`config.mk`:
```
export PLATFORM = ihp-sg13g2
export DESIGN_NAME = jtvigil_pcmch
export DESIGN_NICKNAME = d
export VERILOG_FILES = /design/src/rtl/jtvigil_pcmch.sv
export SDC_FILE = /design/constraint.sdc
export NUM_CORES = 1
export LEC_CHECK = 0
export ABC_AREA = 0
export BUFFER_PORTS_ARGS = -buffer_cell sg13g2_buf_1
export CAP_MARGIN = 20
export CORE_MARGIN = 20
export CORE_UTILIZATION = 52
export DETAILED_ROUTE_END_ITERATION = 6
export PLACE_DENSITY_LB_ADDON = 0.08
export SETUP_SLACK_MARGIN = 0.3
export SYNTH_ARGS = -nofsm -noshare
export SYNTH_HDL_FRONTEND = slang
export SYNTH_SLANG_ARGS = --single-unit
```
`constraint.sdc`:
```
create_clock -name clk -period 2.8 [get_ports clk]
set_clock_uncertainty 0.1 [all_clocks]
set_input_delay 0.42 -clock clk [delete_from_list [all_inputs] [get_ports clk]]
set_output_delay 0.42 -clock clk [all_outputs]
set_load 0.03 [all_outputs]
```
`src/rtl/jtvigil_pcmch.sv`:
```
// jtvigil_pcmch: NCH-channel PCM playback with a shared round-robin ROM fetch port.
// Define PCM_LOOP_EN to add per-channel loop offsets (regs 6/7, ctrl bit2).
`default_nettype none

module jtvigil_pcmch #(
  parameter int NCH  = 2,
  parameter int AW   = 16,
  parameter int DIVW = 8
) (
  input  logic             clk,
  input  logic             rst,
  input  logic             cen,
  input  logic             cpu_wr,
  input  logic             cpu_rd,
  input  logic [4:0]       cpu_addr,
  input  logic [7:0]       cpu_din,
  output logic [7:0]       cpu_dout,
  output logic             pcm_cs,
  output logic [AW-1:0]    pcm_addr,
  input  logic [7:0]       pcm_data,
  input  logic             pcm_ok,
  output logic [8*NCH-1:0] snd,
  output logic [NCH-1:0]   busy
);
  localparam int CW = (NCH > 1) ? $clog2(NCH) : 1;

  typedef enum logic [1:0] {S_IDLE, S_SETUP, S_WAIT} st_t;

  st_t             st;
  logic [AW-1:0]   addr   [NCH];
  logic [DIVW-1:0] rate   [NCH];
  logic [DIVW-1:0] div    [NCH];
  logic [7:0]      sample [NCH];
  logic [NCH-1:0]  auto_m, busy_r, pend;
  logic [CW-1:0]   cur, last, sel;
  logic            found, wr_q;
`ifdef PCM_LOOP_EN
  logic [AW-1:0]   start_a  [NCH];
  logic [15:0]     loop_off [NCH];
  logic [NCH-1:0]  loop_m;
`endif

  logic [1:0]    a_ch;
  logic [2:0]    a_reg;
  logic [CW-1:0] a_idx;
  logic          ch_ok, wr_ok;
  logic [AW-1:0] cur_a, ld_lo, ld_hi, ld_bank;
  logic [7:0]    rd_data;

  assign a_ch  = cpu_addr[4:3];
  assign a_reg = cpu_addr[2:0];
  assign a_idx = cpu_addr[3 +: CW];
  assign ch_ok = int'(a_ch) < NCH;
  assign wr_ok = cpu_wr & ~wr_q & ch_ok;
  assign cur_a = addr[a_idx];
  assign ld_lo = {cur_a[AW-1:8], cpu_din};

  generate
    if (AW > 16) begin : g_bank
      assign ld_hi   = {cur_a[AW-1:16], cpu_din, cur_a[7:0]};
      assign ld_bank = {cpu_din[AW-17:0], cur_a[15:0]};
    end else begin : g_nobank
      assign ld_hi   = {cpu_din, cur_a[7:0]};
      assign ld_bank = cur_a;
    end
  endgenerate

  always_comb begin
    rd_data = 8'hFF;
    if (ch_ok) begin
      case (a_reg)
        3'd0:    rd_data = sample[a_idx];
        3'd3:    rd_data = {6'b0, busy_r[a_idx], auto_m[a_idx]};
        default: rd_data = 8'hFF;
      endcase
    end
  end

  // Round-robin scan starting just after the last channel served
  always_comb begin
    found = 1'b0;
    sel   = last;
    for (int i = 1; i <= NCH; i++) begin
      if (!found && pend[(int'(last) + i) % NCH]) begin
        found = 1'b1;
        sel   = CW'((int'(last) + i) % NCH);
      end
    end
  end

  always_ff @(posedge clk or posedge rst) begin
    if (rst) begin
      st       <= S_IDLE;
      pcm_cs   <= 1'b0;
      pcm_addr <= '0;
      cpu_dout <= 8'hFF;
      wr_q     <= 1'b0;
      cur      <= '0;
      last     <= CW'(NCH - 1);
      auto_m   <= '0;
      busy_r   <= '0;
      pend     <= '0;
      for (int c = 0; c < NCH; c++) begin
        addr[c]   <= '0;
        rate[c]   <= '0;
        div[c]    <= '0;
        sample[c] <= 8'h80;
      end
`ifdef PCM_LOOP_EN
      loop_m <= '0;
      for (int c = 0; c < NCH; c++) begin
        start_a[c]  <= '0;
        loop_off[c] <= '0;
      end
`endif
    end else begin
      wr_q <= cpu_wr;
      if (cpu_rd) cpu_dout <= rd_data;

      // Grant clears pending first so a same-cycle advance or load re-arms it
      if (st == S_IDLE && found) pend[sel] <= 1'b0;

      for (int c = 0; c < NCH; c++) begin
        if (cen && busy_r[c]) begin
          if (div[c] == rate[c]) begin
            div[c]  <= '0;
            addr[c] <= addr[c] + 1'b1;
            pend[c] <= 1'b1;
          end else begin
            div[c] <= div[c] + 1'b1;
          end
        end
      end

      case (st)
        S_IDLE: if (found) begin
          cur      <= sel;
          last     <= sel;
          pcm_addr <= addr[sel];
          pcm_cs   <= 1'b1;
          st       <= S_SETUP;
        end
        S_SETUP: st <= S_WAIT;
        S_WAIT: if (pcm_ok) begin
          pcm_cs <= 1'b0;
          st     <= S_IDLE;
          // A pending flag re-armed during service marks the data stale
          if (!pend[cur]) begin
            if (auto_m[cur] && pcm_data == 8'hFF) begin
              sample[cur] <= 8'h80;
              div[cur]    <= '0;
`ifdef PCM_LOOP_EN
              if (loop_m[cur] && busy_r[cur]) begin
                addr[cur] <= start_a[cur] + AW'(loop_off[cur]);
                pend[cur] <= 1'b1;
              end else begin
                addr[cur]   <= pcm_addr;
                pend[cur]   <= 1'b0;
                busy_r[cur] <= 1'b0;
              end
`else
              addr[cur]   <= pcm_addr;
              pend[cur]   <= 1'b0;
              busy_r[cur] <= 1'b0;
`endif
            end else begin
              sample[cur] <= pcm_data;
            end
          end
        end
        default: st <= S_IDLE;
      endcase

      // CPU writes come last so they win over the automatic advance
      if (wr_ok) begin
        case (a_reg)
          3'd0: begin addr[a_idx] <= ld_lo;   pend[a_idx] <= 1'b1; end
          3'd1: begin addr[a_idx] <= ld_hi;   pend[a_idx] <= 1'b1; end
          3'd5: begin addr[a_idx] <= ld_bank; pend[a_idx] <= 1'b1; end
          3'd2: if (!auto_m[a_idx]) begin
            addr[a_idx] <= cur_a + 1'b1;
            pend[a_idx] <= 1'b1;
          end
          3'd3: begin
            auto_m[a_idx] <= cpu_din[0];
            busy_r[a_idx] <= cpu_din[0] & cpu_din[1];
`ifdef PCM_LOOP_EN
            loop_m[a_idx] <= cpu_din[2];
            if (cpu_din[0] && cpu_din[1]) start_a[a_idx] <= cur_a;
`endif
            if (cpu_din[0] && cpu_din[1]) begin
              div[a_idx]  <= '0;
              pend[a_idx] <= 1'b1;
            end
          end
          3'd4: rate[a_idx] <= DIVW'(cpu_din);
`ifdef PCM_LOOP_EN
          3'd6: loop_off[a_idx][7:0]  <= cpu_din;
          3'd7: loop_off[a_idx][15:8] <= cpu_din;
`endif
          default: ;
        endcase
      end
    end
  end

  generate
    for (genvar g = 0; g < NCH; g++) begin : g_snd
      assign snd[8*g +: 8] = sample[g];
    end
  endgenerate

  assign busy = busy_r;

endmodule

`default_nettype wire

```
; Yosys cells after proc, flatten, opt, wreduce, memory -nomap -nowiden
; Cells that the tools add are included.
[word_totals]
out_inout_bits = 43
latch_bits = 0
word_cells = 196
mem_count = 0
rom_bits = 0
in_bits = 27
register_bits = 116
ramBits = 0
[op_classes]
bitwise = 23
n_shift = 0
div_mod_pow = 0
n_eq_ne = 12
addsub = 7
n_lt_le_gt_ge = 14
mul = 0
mux = 100
reduce_logical = 22
[op_table]
columns = op, count
row1 = 16-bit 2-to-1 mux, 20
row2 = 32-bit 2-to-1 mux, 6
row3 = 32-bit bitwise mux, 5
row4 = 32-bit one-hot mux with 4 select lines, 1
row5 = 8-bit 2-to-1 mux, 10
row6 = 16-bit by 1-bit adder with 16-bit output (second input constant), 3
row7 = 16-bit bitwise AND, 2
row8 = 16-bit bitwise mux, 2
row9 = 16-bit demux with 1-bit select, 2
row10 = 2-bit 2-to-1 mux, 16
row11 = 16-bit NOT, 2
row12 = 1-bit 2-to-1 mux, 27
row13 = 8-bit by 1-bit adder with 8-bit output (second input constant), 2
row14 = 8-bit demux with 1-bit select, 2
row15 = 8-bit == test, 2
row16 = 8-bit one-hot mux with 2 select lines, 1
row17 = 14-bit bitwise AND, 1
row18 = 14-bit NOT, 1
row19 = 2-bit one-hot mux with 3 select lines, 2
row20 = 1-bit logical AND, 11
row21 = 8-bit == test (second input constant), 1
row22 = 2-bit AND reduction, 4
row23 = 2-bit bitwise AND, 3
row24 = 3-bit by 2-bit == test with 1-bit output (second input constant), 2
row25 = other kinds (27), 50

; Depth between registers and ports, before layout
; Gate-level depths: netlist of run 1.
[logic_depth]
depth_word = 27
ltp_mapped = 10
mapped_depth_nobuf = 7

; Worst setup path before layout of run 1
; Ideal clock, no wire load.
[synth_path]
path_kind = input to register
start = input cpu_addr[3]
end = register addr[14] (netlist name)
setup_ps = 128
stages = 10
required_ps = 2572
path_buffers = 3
slack_ps = 1104
arrival_ps = 1468
path_cell_list = buf_8 -> nand2b_1 -> o21ai_1 -> buf_8 -> and4_1 -> buf_2 -> and3_2 -> mux2_1 -> a21o_1 -> o21ai_1
[synth_via]
elab_chain_cells = 9
word_cells_on_any_way = 21
cone_classes = 1 x add/sub / 3 x order compare / 14 x mux / 2 x bitwise / 1 x reduce/logical
[synth_lines]
columns = item, line
row1 = start: declaration, 15  ; input logic [4:0] cpu_addr,
row2 = 1-bit NOT with 2-bit output (implied by the code), --
row3 = 16-bit 2-to-1 mux (implied by the code) (tied with other cells), 55  ; assign cur_a = addr[a_idx];
row4 = 16-bit 2-to-1 mux (implied by the code) / 1-bit logical AND (equally long branches), --
row5 = "16-bit 2-to-1 mux, on equally long branches", --
row6 = 16-bit by 1-bit adder with 16-bit output / 16-bit demux with 1-bit select (equally long branches), --
row7 = 32-bit bitwise mux, 181  ; addr[a_idx] <= cur_a + 1'b1;
row8 = 32-bit 2-to-1 mux, 180  ; 3'd2: if (!auto_m[a_idx]) begin
row9 = 32-bit one-hot mux with 4 select lines, 176  ; case (a_reg)
row10 = 32-bit 2-to-1 mux *, 175  ; if (wr_ok) begin
row11 = end signal: indexed assignment, 127  ; addr[c] <= addr[c] + 1'b1;
row12 = end signal: indexed assignment, 162  ; addr[cur] <= pcm_addr;
row13 = end signal: indexed assignment, 181
row14 = end: declaration, 30  ; logic [AW-1:0] addr [NCH];
; Every way passes the cells marked *; elsewhere a longest branch is shown, timed or not. The select of a mux whose other input is x is not followed.
; A chain may end at the register's enable or synchronous reset.

; Final worst setup path of run 1
[layout_path]
start = register st[1]
end = register addr[29] (netlist name)
[layout_via]
elab_chain_cells = 6
word_cells_on_any_way = 9
cone_classes = 1 x eq/ne / 8 x mux
[layout_lines]
columns = item, line
row1 = start: declaration, 29  ; st_t st;
row2 = start signal: assignment, 93  ; st <= S_IDLE;
row3 = start signal: assignment, 141  ; st <= S_SETUP;
row4 = start signal: assignment, 143  ; S_SETUP: st <= S_WAIT;
row5 = 2-bit == test *, 135  ; case (st)
row6 = 32-bit 2-to-1 mux *, 135
row7 = 32-bit bitwise mux, 181
row8 = 32-bit 2-to-1 mux, 180
row9 = 32-bit one-hot mux with 4 select lines, 176
row10 = 32-bit 2-to-1 mux *, 175
; Every way passes the cells marked *; elsewhere a longest branch is shown, timed or not.

==> results of run 1 <==
==> Yosys cell counts <==
library cell  number  area [um2]
or3_1              3        38.1
nor3_1            19         172
nand3b_1           7        88.9
buf_4             11         160
or2_1             12         109
a221oi_1          16         232
nand2_2            2        21.8
a22oi_1           49         532
o21ai_1          106         962
and2_1            27         245
buf_2             30         272
nor4_2             1        21.8
nor4_1             6        65.3
nand2_1           62         450
nand2b_2           1        14.5
xnor2_1           34         494
nand4_1           23         250
mux2_1            51         925
nand2b_1          20         181
nand3_1           38         345
a21o_1            34         432
dfrbpq_1         116        5680
inv_1             58         316
and3_2             1        12.7
or4_1              2        29.0
and3_1            10         127
and4_1             9         131
nor2b_1            8        72.6
nor3_2             5        81.6
nor2_1            66         479
buf_1             53         385
buf_8              8         189
xor2_1            38         552
nor2_2             2        21.8
a21oi_1           29         263
buf_16             2        90.7
==> worst min-delay path by stage <==
stage,start,end,slack [ns]
floorplan,snd[7],snd[7],0.18
global placement,cpu_dout[6],cpu_dout[6],0.19
detailed placement,cpu_dout[4],cpu_dout[4],0.19
CTS,cpu_wr,wr_q,0.04
global route,cpu_wr,wr_q,0.03
finish,cpu_wr,wr_q,0.06
==> registers in the layout, indices dropped and copies added, names as in the netlist, 2 cells and up <==
register	cells
snd	16
auto_m	2
pend	2
cpu_dout	8
addr	32
busy	2
rate	16
st	2
pcm_addr	16
div	16
==> metrics by stage <==
stage	std cells	hold WS, ns	area (um2)	utilization [%]	setup slack, ns
floorplan	959	0.181	14400	-	1.06
global placement	1005	0.186	14400	53.5	0.645
detailed placement	1005	0.193	14400	53.5	0.601
CTS	1066	0.0423	16000	59.3	0.856
global route	1066	0.0341	16000	59.3	0.712
finish	1066	0.0561	16000	59.3	0.822
==> critical path: stages (launching register included) <==
cell      delay [ns]
dfrbpq_1        0.20
nand3b_1        0.22
nor3_2          0.22
nand3_1         0.35
buf_1           0.26
nand2_1         0.17
nor2_1          0.06
a221oi_1        0.15
o21ai_1         0.11
==> area by class of cell <==
type / count / share of cell area, %
Multi-Input combinational cell: 681 / 45.9
Clock inverter: 12 / 0.408
Inverter: 58 / 1.98
Timing Repair Buffer: 150 / 6.80
Sequential cell: 116 / 35.5
Clock buffer: 49 / 9.40
==> kinds of logic (layout without fill, tap and decap cells) <==
family / Yosys count / in the layout / share of synthesized area, %
simple gates: 324 / 324 / 20.5
compound gates: 234 / 234 / 16.8
buf+inv: 162 / 269 / 9.77
flops: 116 / 116 / 39.3
xor+xnor: 72 / 72 / 7.24
mux: 51 / 51 / 6.41
==> routing by layer <==
layer	track usage (%)	wire length (um)	part of all wire, %
Metal3	18.7	16500	46
Metal2	27.7	17100	47
Metal4	0.242	2340	6.5
Metal5	0	109	0.30
==> power by group <==
group / internal (uW) / switching, uW
clock: 1700 / 674
combinational: 446 / 707
sequential: 2800 / 318
==> summary.txt, run 1 <==
Status
  • Outcome: complete, but fails checks
  • Failing checks: fanout limit

Clock tree
  • Hold_buf cts: 0
  • Post-CTS Setup Bufs: 0
  • Clock Sinks: approximately 120
  • Clock Latency Late Sink: 0.37 ns
  • Root Buffer: buf_8
  • Post_cts resized: 0
  • H-tree Lvls: 5
  • CTS Buf Count: slightly below 50
  • Clock slew at reported path FFs: about 0.020 ns
  • CTS tree: done
  • Clock Path Buffers: 3

Worst setup path
  • Max Fanout on Critical Path: 8
  • CP arrival: 2.11 ns
  • Critical path launch point type: flop
  • Critical Path End: addr[29]
  • R2r setup slk: 0.82 ns
  • Worst Setup SP: st[1]
  • Crit Reg-Reg Startpoint: st[1]
  • Critical path class: reg -> reg
  • Reg2reg path depth: 8
  • Worst r2r dst: addr[29]
  • Crit end category: flop
  • Worst path required time: 2.94 ns

Final layout
  • Ant. Diodes: 0
  • Multi-input gate area: between 7000 and 8000 um2
  • Nets: around 1100
  • Sequential Area: approximately 5700 um2
  • Area growth, synth to finish: 10.8%
  • Most frequent cells in the layout: 150 x buf_1, 116 x dfrbpq_1, 106 x o21ai_1
  • Fill count: 1465
  • Most common cell after layout, fill and taps aside: buf_1
  • Share of post-route cells with drive strength above 1: 5.82%

Timing
  • Max Fclk: a little over 500 MHz
  • Final hold vios: 0
  • Max-slew violation count: 0
  • Final min period: 1.98 ns
  • Final Cycle Share: between 70% and 80%
  • Final setup vio count: 0
  • Max_slew headroom: 75.6%
  • RSZ-0062 raised after global routing: no
  • Fin Setup TNS: 0 ns
  • Slew @ Worst Pin: 0.611 ns
  • Max-fanout violation count: 1

Pwr
  • Leakage: 0.774 uW
  • Total power draw: roughly 6600 uW
  • PD cells: 415 nW/um2
  • Maximum VDD drop: between 4000 and 5000 uV

Routing
  • Drt first pass iters: 4
  • Vias per Instance: 7.04
  • WL final: 36100 um
  • Vias: 7503
  • Initial drt markers: 605
  • DR DRC count: 0
  • DR WL/cell: 33.8 um
  • Routed Antenna Nets: 0

Place
  • Gpl congestion: 0.576
  • DP HPWL: 27900 um
  • Port bufs: 69

GRT
  • Total grt overflow: 0
  • Antenna violations before repair: 0
  • GRT Util Overall: 11.4%
  • Vias in the first global route: 7340
  • First-pass GRT wire length: 54100 um
  • Largest net degree at the start of global routing: 17

Synthesis
  • Post-synthesis cell count: about 960
  • Netlist cell types: 36
  • Yosys warns: 1
  • Syn Nets: 986
  • Register area share after synthesis: roughly two fifths
  • Register bit count reported by yosys: about 120
  • Syn_area_per_cell: 15.1 um2
  • Post-Synthesis Cell Area: 14400 um2

Floorplanning
  • Die Ht: 207 um
  • Row count: 43
  • Die width: a little over 200 um
  • I/O pin cnt: 70
  • Die ar.: 42700 um2
  • N_taps: 0
  • Core Region: 27000 um2
  • Initial core utilization: 53.5%

Min path
  • Hold WC Path Type: in -> reg
  • WHS Path Cells: 1

Run
  • Max Cap Viol: 0
Power figures use the tool's default switching activity.
==> run 2: changes to the inputs <==
==> constraint.sdc (replaced) <==
create_clock -name clk -period 1.9 [get_ports clk]
set_clock_uncertainty 0.1 [all_clocks]
set_input_delay 0.285 -clock clk [delete_from_list [all_inputs] [get_ports clk]]
set_output_delay 0.285 -clock clk [all_outputs]
set_load 0.03 [all_outputs]
==> summary.txt, run 2 (synthesized netlist as in run 1, its figures left out) <==
Pwr
  • Leakage: between 0.7 and 0.8 uW
  • Share of power burned in registers: 46.2%
  • Internal: 7390 uW
  • Logic pwr share: 18.5%
  • Maximum VDD drop: between 7000 and 8000 uV
  • Total power draw: 9960 uW
  • PD cells: 587 nW/um2
  • Total net switching power: about 2600 uW
  • Net Sw Frac: about a quarter
  • Clock power frac: approximately 35%

Timing
  • Slew @ Worst Pin: 0.392 ns
  • Final min period: 1.62 ns
  • Max Fclk: 618 MHz
  • Max-fanout violation count: 1
  • Fin Setup TNS: 0 ns
  • Max_slew headroom: 84.4%
  • RSZ-0062 raised after global routing: yes
  • Final Cycle Share: around 85%
  • Final hold vios: 0
  • Final setup vio count: 0
  • Final worst slack: 0.283 ns
  • Max-slew violation count: 0

Routing
  • Routed wl Metal4: 2720 um
  • WL Metal2: 17600 um
  • WL final: 37800 um
  • Metal3 wire length: 17300 um
  • DR WL/cell: 32.7 um
  • Drt first pass iters: 5
  • Vias per Instance: 6.89
  • DR DRC count: 0
  • Vias: 7954
  • Initial drt markers: 668
  • Routed Antenna Nets: 0

Worst setup path
  • Critical path class: reg -> reg
  • Worst path required time: between 2 and 2.5 ns
  • Max Fanout on Critical Path: 5
  • Crit end category: flop
  • CP arrival: between 1.5 and 2 ns
  • Critical path launch point type: flop

GRT
  • First-pass GRT wire length: 56100 um
  • Vias in the first global route: approximately 7700
  • Antenna violations before repair: 0
  • Largest net degree at the start of global routing: 17
  • Total grt overflow: 0
  • GRT Util Overall: between 10% and 20%

Final layout
  • Nets: approximately 1200
  • Number of flip-flops under the largest register name: 32
  • Share of post-route cells with drive strength above 1: 12.0%
  • Most frequent cells in the layout: 204 x buf_1, 106 x o21ai_1, 89 x dfrbpq_1
  • Largest Register: addr
  • Area growth, synth to finish: 17.4%
  • Ant. Diodes: 0
  • Most common cell after layout, fill and taps aside: buf_1
  • Fill count: 1432

Floorplanning
  • N_taps: 0
  • Die ar.: 42700 um2
  • Core Region: between 20000 and 30000 um2
  • Initial core utilization: 53.5%
  • Row count: 43
  • Die width: 207 um
  • I/O pin cnt: 70
  • Die Ht: 207 um

Place
  • Gpl congestion: 0.566
  • Port bufs: 69
  • DP HPWL: 28100 um
  • Setup Slack @ Placement: 0.00152 ns

Clock tree
  • CTS tree: done
  • Clock Sinks: 116
  • CTS Buf Count: 49
  • Clock Latency Late Sink: 0.38 ns
  • H-tree Lvls: 5
  • Root Buffer: buf_8
  • Clock slew at reported path FFs: 0.03 ns
  • Clock Path Buffers: 3

Status
  • Outcome: complete, but fails checks
  • Failing checks: fanout limit

Run
  • Max Cap Viol: 0

Min path
  • Hold WC Path Type: in -> reg
run 2: what timing repair did:
| action | 4_1_cts | 5_1_grt |
|---|---|---|
| setup endpoints to repair | 21 | 35 |
| hold endpoints to repair | 2 | 0 |
| pin swaps | 11 | 32 |
| gates resized for setup | 12 | 38 |
| hold buffers | 2 | 0 |
| setup buffers | 6 | 32 |
run 2: cell type report:
type	instances	area (um2)	area share (%)
multi-input combinational	681	7410	43.7
clock inverter	12	65.3	0.385
clock buffer	49	1500	8.87
sequential	116	5730	33.8
timing repair buffer	238	1930	11.4
inverter	58	321	1.89
run 2: worst max-delay path, cell delays in order (launching register included):
cell and delay, ns:
dfrbpq_2 0.20, xor2_1 0.13, or4_1 0.27, buf_1 0.10, nor3_2 0.11, buf_8 0.11
nand3b_1 0.07, nand4_1 0.13, a221oi_1 0.20, o21ai_1 0.08
run 2: power groups by stage:
stage	logic [uW]	registers, uW	clock network [uW]
2_1_floorplan	1220	4610	0
3_3_place_gp	1690	4580	0
3_5_place_dp	1720	4590	0
4_1_cts	1740	4580	3530
5_1_grt	2000	4660	3680
6_report	1840	4600	3520
run 2: worst paths after layout:
kind | from | endpoint | slack, ns | depth (start not counted)
max in group asynchronous | rst | pcm_addr[0] | 1.06 | 4
hold reg to reg | cpu_dout[3] | cpu_dout[3] | 0.20 | 2
setup reg to reg | div[8] | addr[19] | 0.28 | 9
setup / recovery | div[8] | addr[19] | 0.28 | 9
min in group asynchronous | rst | cpu_dout[4] | 0.11 | 2
hold / removal | pcm_data[7] | snd[7] | 0.03 | 2
run 2: stage by stage:
stage | hold WS, ns | util, % | instance area [um2] | std cells
4_1_cts | 0.00266 | 61.4 | 16600 | 1122
2_1_floorplan | 0.181 | - | 14400 | 959
3_5_place_dp | 0.190 | 55.1 | 14900 | 1053
6_report | 0.0278 | 62.8 | 17000 | 1154
3_3_place_gp | 0.184 | 55.1 | 14900 | 1052
5_1_grt | 0.0480 | 62.8 | 17000 | 1154
run 2: metal layers:
| layer | track usage [%] | vias to the layer above | part of all wire [%] |
|---|---|---|---|
| Metal1 | - | 3778 | - |
| Metal2 | 28.1 | 3737 | 47 |
| Metal3 | 19.5 | 428 | 46 |
| Metal4 | 0.621 | 11 | 7.2 |
| Metal5 | 0 | - | 0.32 |
==> run 3: changes to the inputs <==
--- a/config.mk
+++ b/config.mk
@@ -7,11 +7,10 @@
 export LEC_CHECK = 0
 export ABC_AREA = 0
 export BUFFER_PORTS_ARGS = -buffer_cell sg13g2_buf_1
-export CAP_MARGIN = 20
 export CORE_MARGIN = 20
 export CORE_UTILIZATION = 52
 export DETAILED_ROUTE_END_ITERATION = 6
-export PLACE_DENSITY_LB_ADDON = 0.08
+export PLACE_DENSITY = 0.73
 export SETUP_SLACK_MARGIN = 0.3
 export SYNTH_ARGS = -nofsm -noshare
 export SYNTH_HDL_FRONTEND = slang
==> summary.txt, run 3 (synthesized netlist as in run 1, its figures left out) <==
Clock tree
  • Root Buffer: buf_8
  • Clock Sinks: around 120
  • CTS tree: done
  • H-tree Lvls: 5
  • CTS Buf Count: 49
  • Clock Path Buffers: 3
  • Clock slew at reported path FFs: 0.03 ns
  • Clock Latency Late Sink: 0.38 ns

Timing
  • Final Cycle Share: 84.8%
  • RSZ-0062 raised after global routing: yes
  • Max-fanout violation count: 1
  • Final hold vios: 0
  • Fin Setup TNS: 0 ns
  • Slew @ Worst Pin: 0.371 ns
  • Max-slew violation count: 0
  • Final min period: 1.61 ns
  • Final setup vio count: 0
  • Max_slew headroom: between 80% and 90%
  • Max Fclk: 621 MHz

Final layout
  • Multi-input gate area: between 7000 and 8000 um2
  • Area growth, synth to finish: 18.1%
  • Largest Register: addr
  • Sequential Area: 5720 um2
  • Ant. Diodes: 0
  • Nets: 1190
  • Number of flip-flops under the largest register name: 32
  • Fin cells: 1173
  • Share of post-route cells with drive strength above 1: 11.8%
  • Most common cell after layout, fill and taps aside: buf_1
  • Fill count: 1372
  • Most frequent cells in the layout: 219 x buf_1, 106 x o21ai_1, 93 x dfrbpq_1

GRT
  • GRT Util Overall: around 11%
  • First-pass GRT wire length: 53200 um
  • Total grt overflow: 0
  • Antenna violations before repair: 0
  • Largest net degree at the start of global routing: 17
  • Vias in the first global route: between 7000 and 8000

Floorplanning
  • Initial core utilization: between 50% and 60%
  • Core Region: 27000 um2
  • Die width: 207 um
  • I/O pin cnt: 70
  • Row count: 43
  • Die ar.: 42700 um2
  • Die Ht: 207 um
  • N_taps: 0

Status
  • Outcome: complete, but fails checks
  • Failing checks: fanout limit

Pwr
  • Share of power burned in registers: 46.1%
  • Leakage: 0.733 uW
  • Maximum VDD drop: 8920 uV
  • Net Sw Frac: roughly 26%
  • Clock power frac: 35.4%
  • PD cells: 584 nW/um2
  • Logic pwr share: 18.5%
  • Total net switching power: 2570 uW
  • Internal: 7400 uW

Place
  • DP HPWL: 26600 um
  • Port bufs: 69
  • Cells after DPL: 1049
  • Gpl congestion: 0.594

Routing
  • Drt first pass iters: 5
  • Vias per Instance: a little under 7
  • Initial drt markers: 579
  • Vias: roughly 8000
  • DR WL/cell: 30.9 um
  • Routed Antenna Nets: 0
  • DR DRC count: 0
  • WL final: 36300 um

Run
  • Max Cap Viol: 0

Worst setup path
  • Critical Path End: addr[29]
  • Reg2reg path depth: 9
  • Worst r2r dst: addr[29]
  • Worst Setup SP: rate[15]
  • Worst path required time: 2.05 ns
  • Max Fanout on Critical Path: 5
  • Crit end category: flop
  • R2r setup slk: roughly 0.29 ns
  • Crit Reg-Reg Startpoint: rate[15]
  • Critical path launch point type: flop
  • Critical path class: reg -> reg
  • CP arrival: 1.76 ns

Min path
  • Hold path startpoint: pcm_data[7]
  • Hold WC Path Type: in -> reg
## run 3: changes by cell type in the layout (fill, tap and decap cells not counted), sizes merged
cell	change
buf	+19
## run 3: through the flow
stage	total power (uW)	utilization [%]	hold WS, ns	setup slack, ns	instance area (um2)
6_report	9960	63.2	0.0324	0.288	17100
3_5_place_dp	6300	54.9	0.187	-0.0445	14800
5_1_grt	10300	63.2	0.0190	0.209	17100
4_1_cts	9840	61.1	0.0109	0.305	16500
3_3_place_gp	6270	54.9	0.181	0.0335	14800
2_1_floorplan	5830	-	0.181	0.339	14400
## run 3: cell type report
cell class / count / area share, %
Clock buffer: 49 / 8.82
Clock inverter: 12 / 0.383
Inverter: 58 / 1.88
Sequential cell: 116 / 33.6
Timing Repair Buffer: 257 / 12.0
Multi-Input combinational cell: 681 / 43.4
## run 3: per-layer routing
| layer | part of all wire [%] | routed length [um] | global-route usage [%] | vias to the layer above |
|---|---|---|---|---|
| Metal1 | - | - | - | 3824 |
| Metal2 | 46 | 16700 | 26.1 | 3707 |
| Metal3 | 46 | 16600 | 18.5 | 429 |
| Metal4 | 7.9 | 2850 | 0.568 | 20 |
| Metal5 | 0.17 | 62 | 0 | - |
## run 3: what timing repair did
item | in CTS | in global routing
resized for setup | 8 | 44
pin swaps | 8 | 46
endpoints found under the hold margin | 2 | 0
setup buffers | 8 | 53
hold buffers | 2 | 0
setup endpoints to repair | 16 | 35
## run 3: worst min path at each step
stage,end,slack (ns),depth (start not counted)
floorplan,snd[7],0.18,2
global placement,cpu_dout[1],0.18,2
detailed placement,cpu_dout[4],0.19,2
CTS,snd[7],0.01,2
global route,snd[7],0.02,2
finish,snd[7],0.03,2
## run 3: power by group through the flow
stage	Clock (uW)	Sequential (uW)	Combinational, uW
CTS	3540	4590	1720
finish	3530	4590	1840
global placement	0	4590	1670
floorplan	0	4610	1220
global route	3680	4660	1980
detailed placement	0	4600	1690
## run 3: critical path, stage by stage, from the launching register on
cell and delay (ns):
dfrbpq_2 0.19, xor2_1 0.11, or4_1 0.26, nor3_2 0.19, and2_2 0.21, buf_1 0.09
buf_2 0.09, a21oi_2 0.07, nor3_2 0.11, o21ai_1 0.07
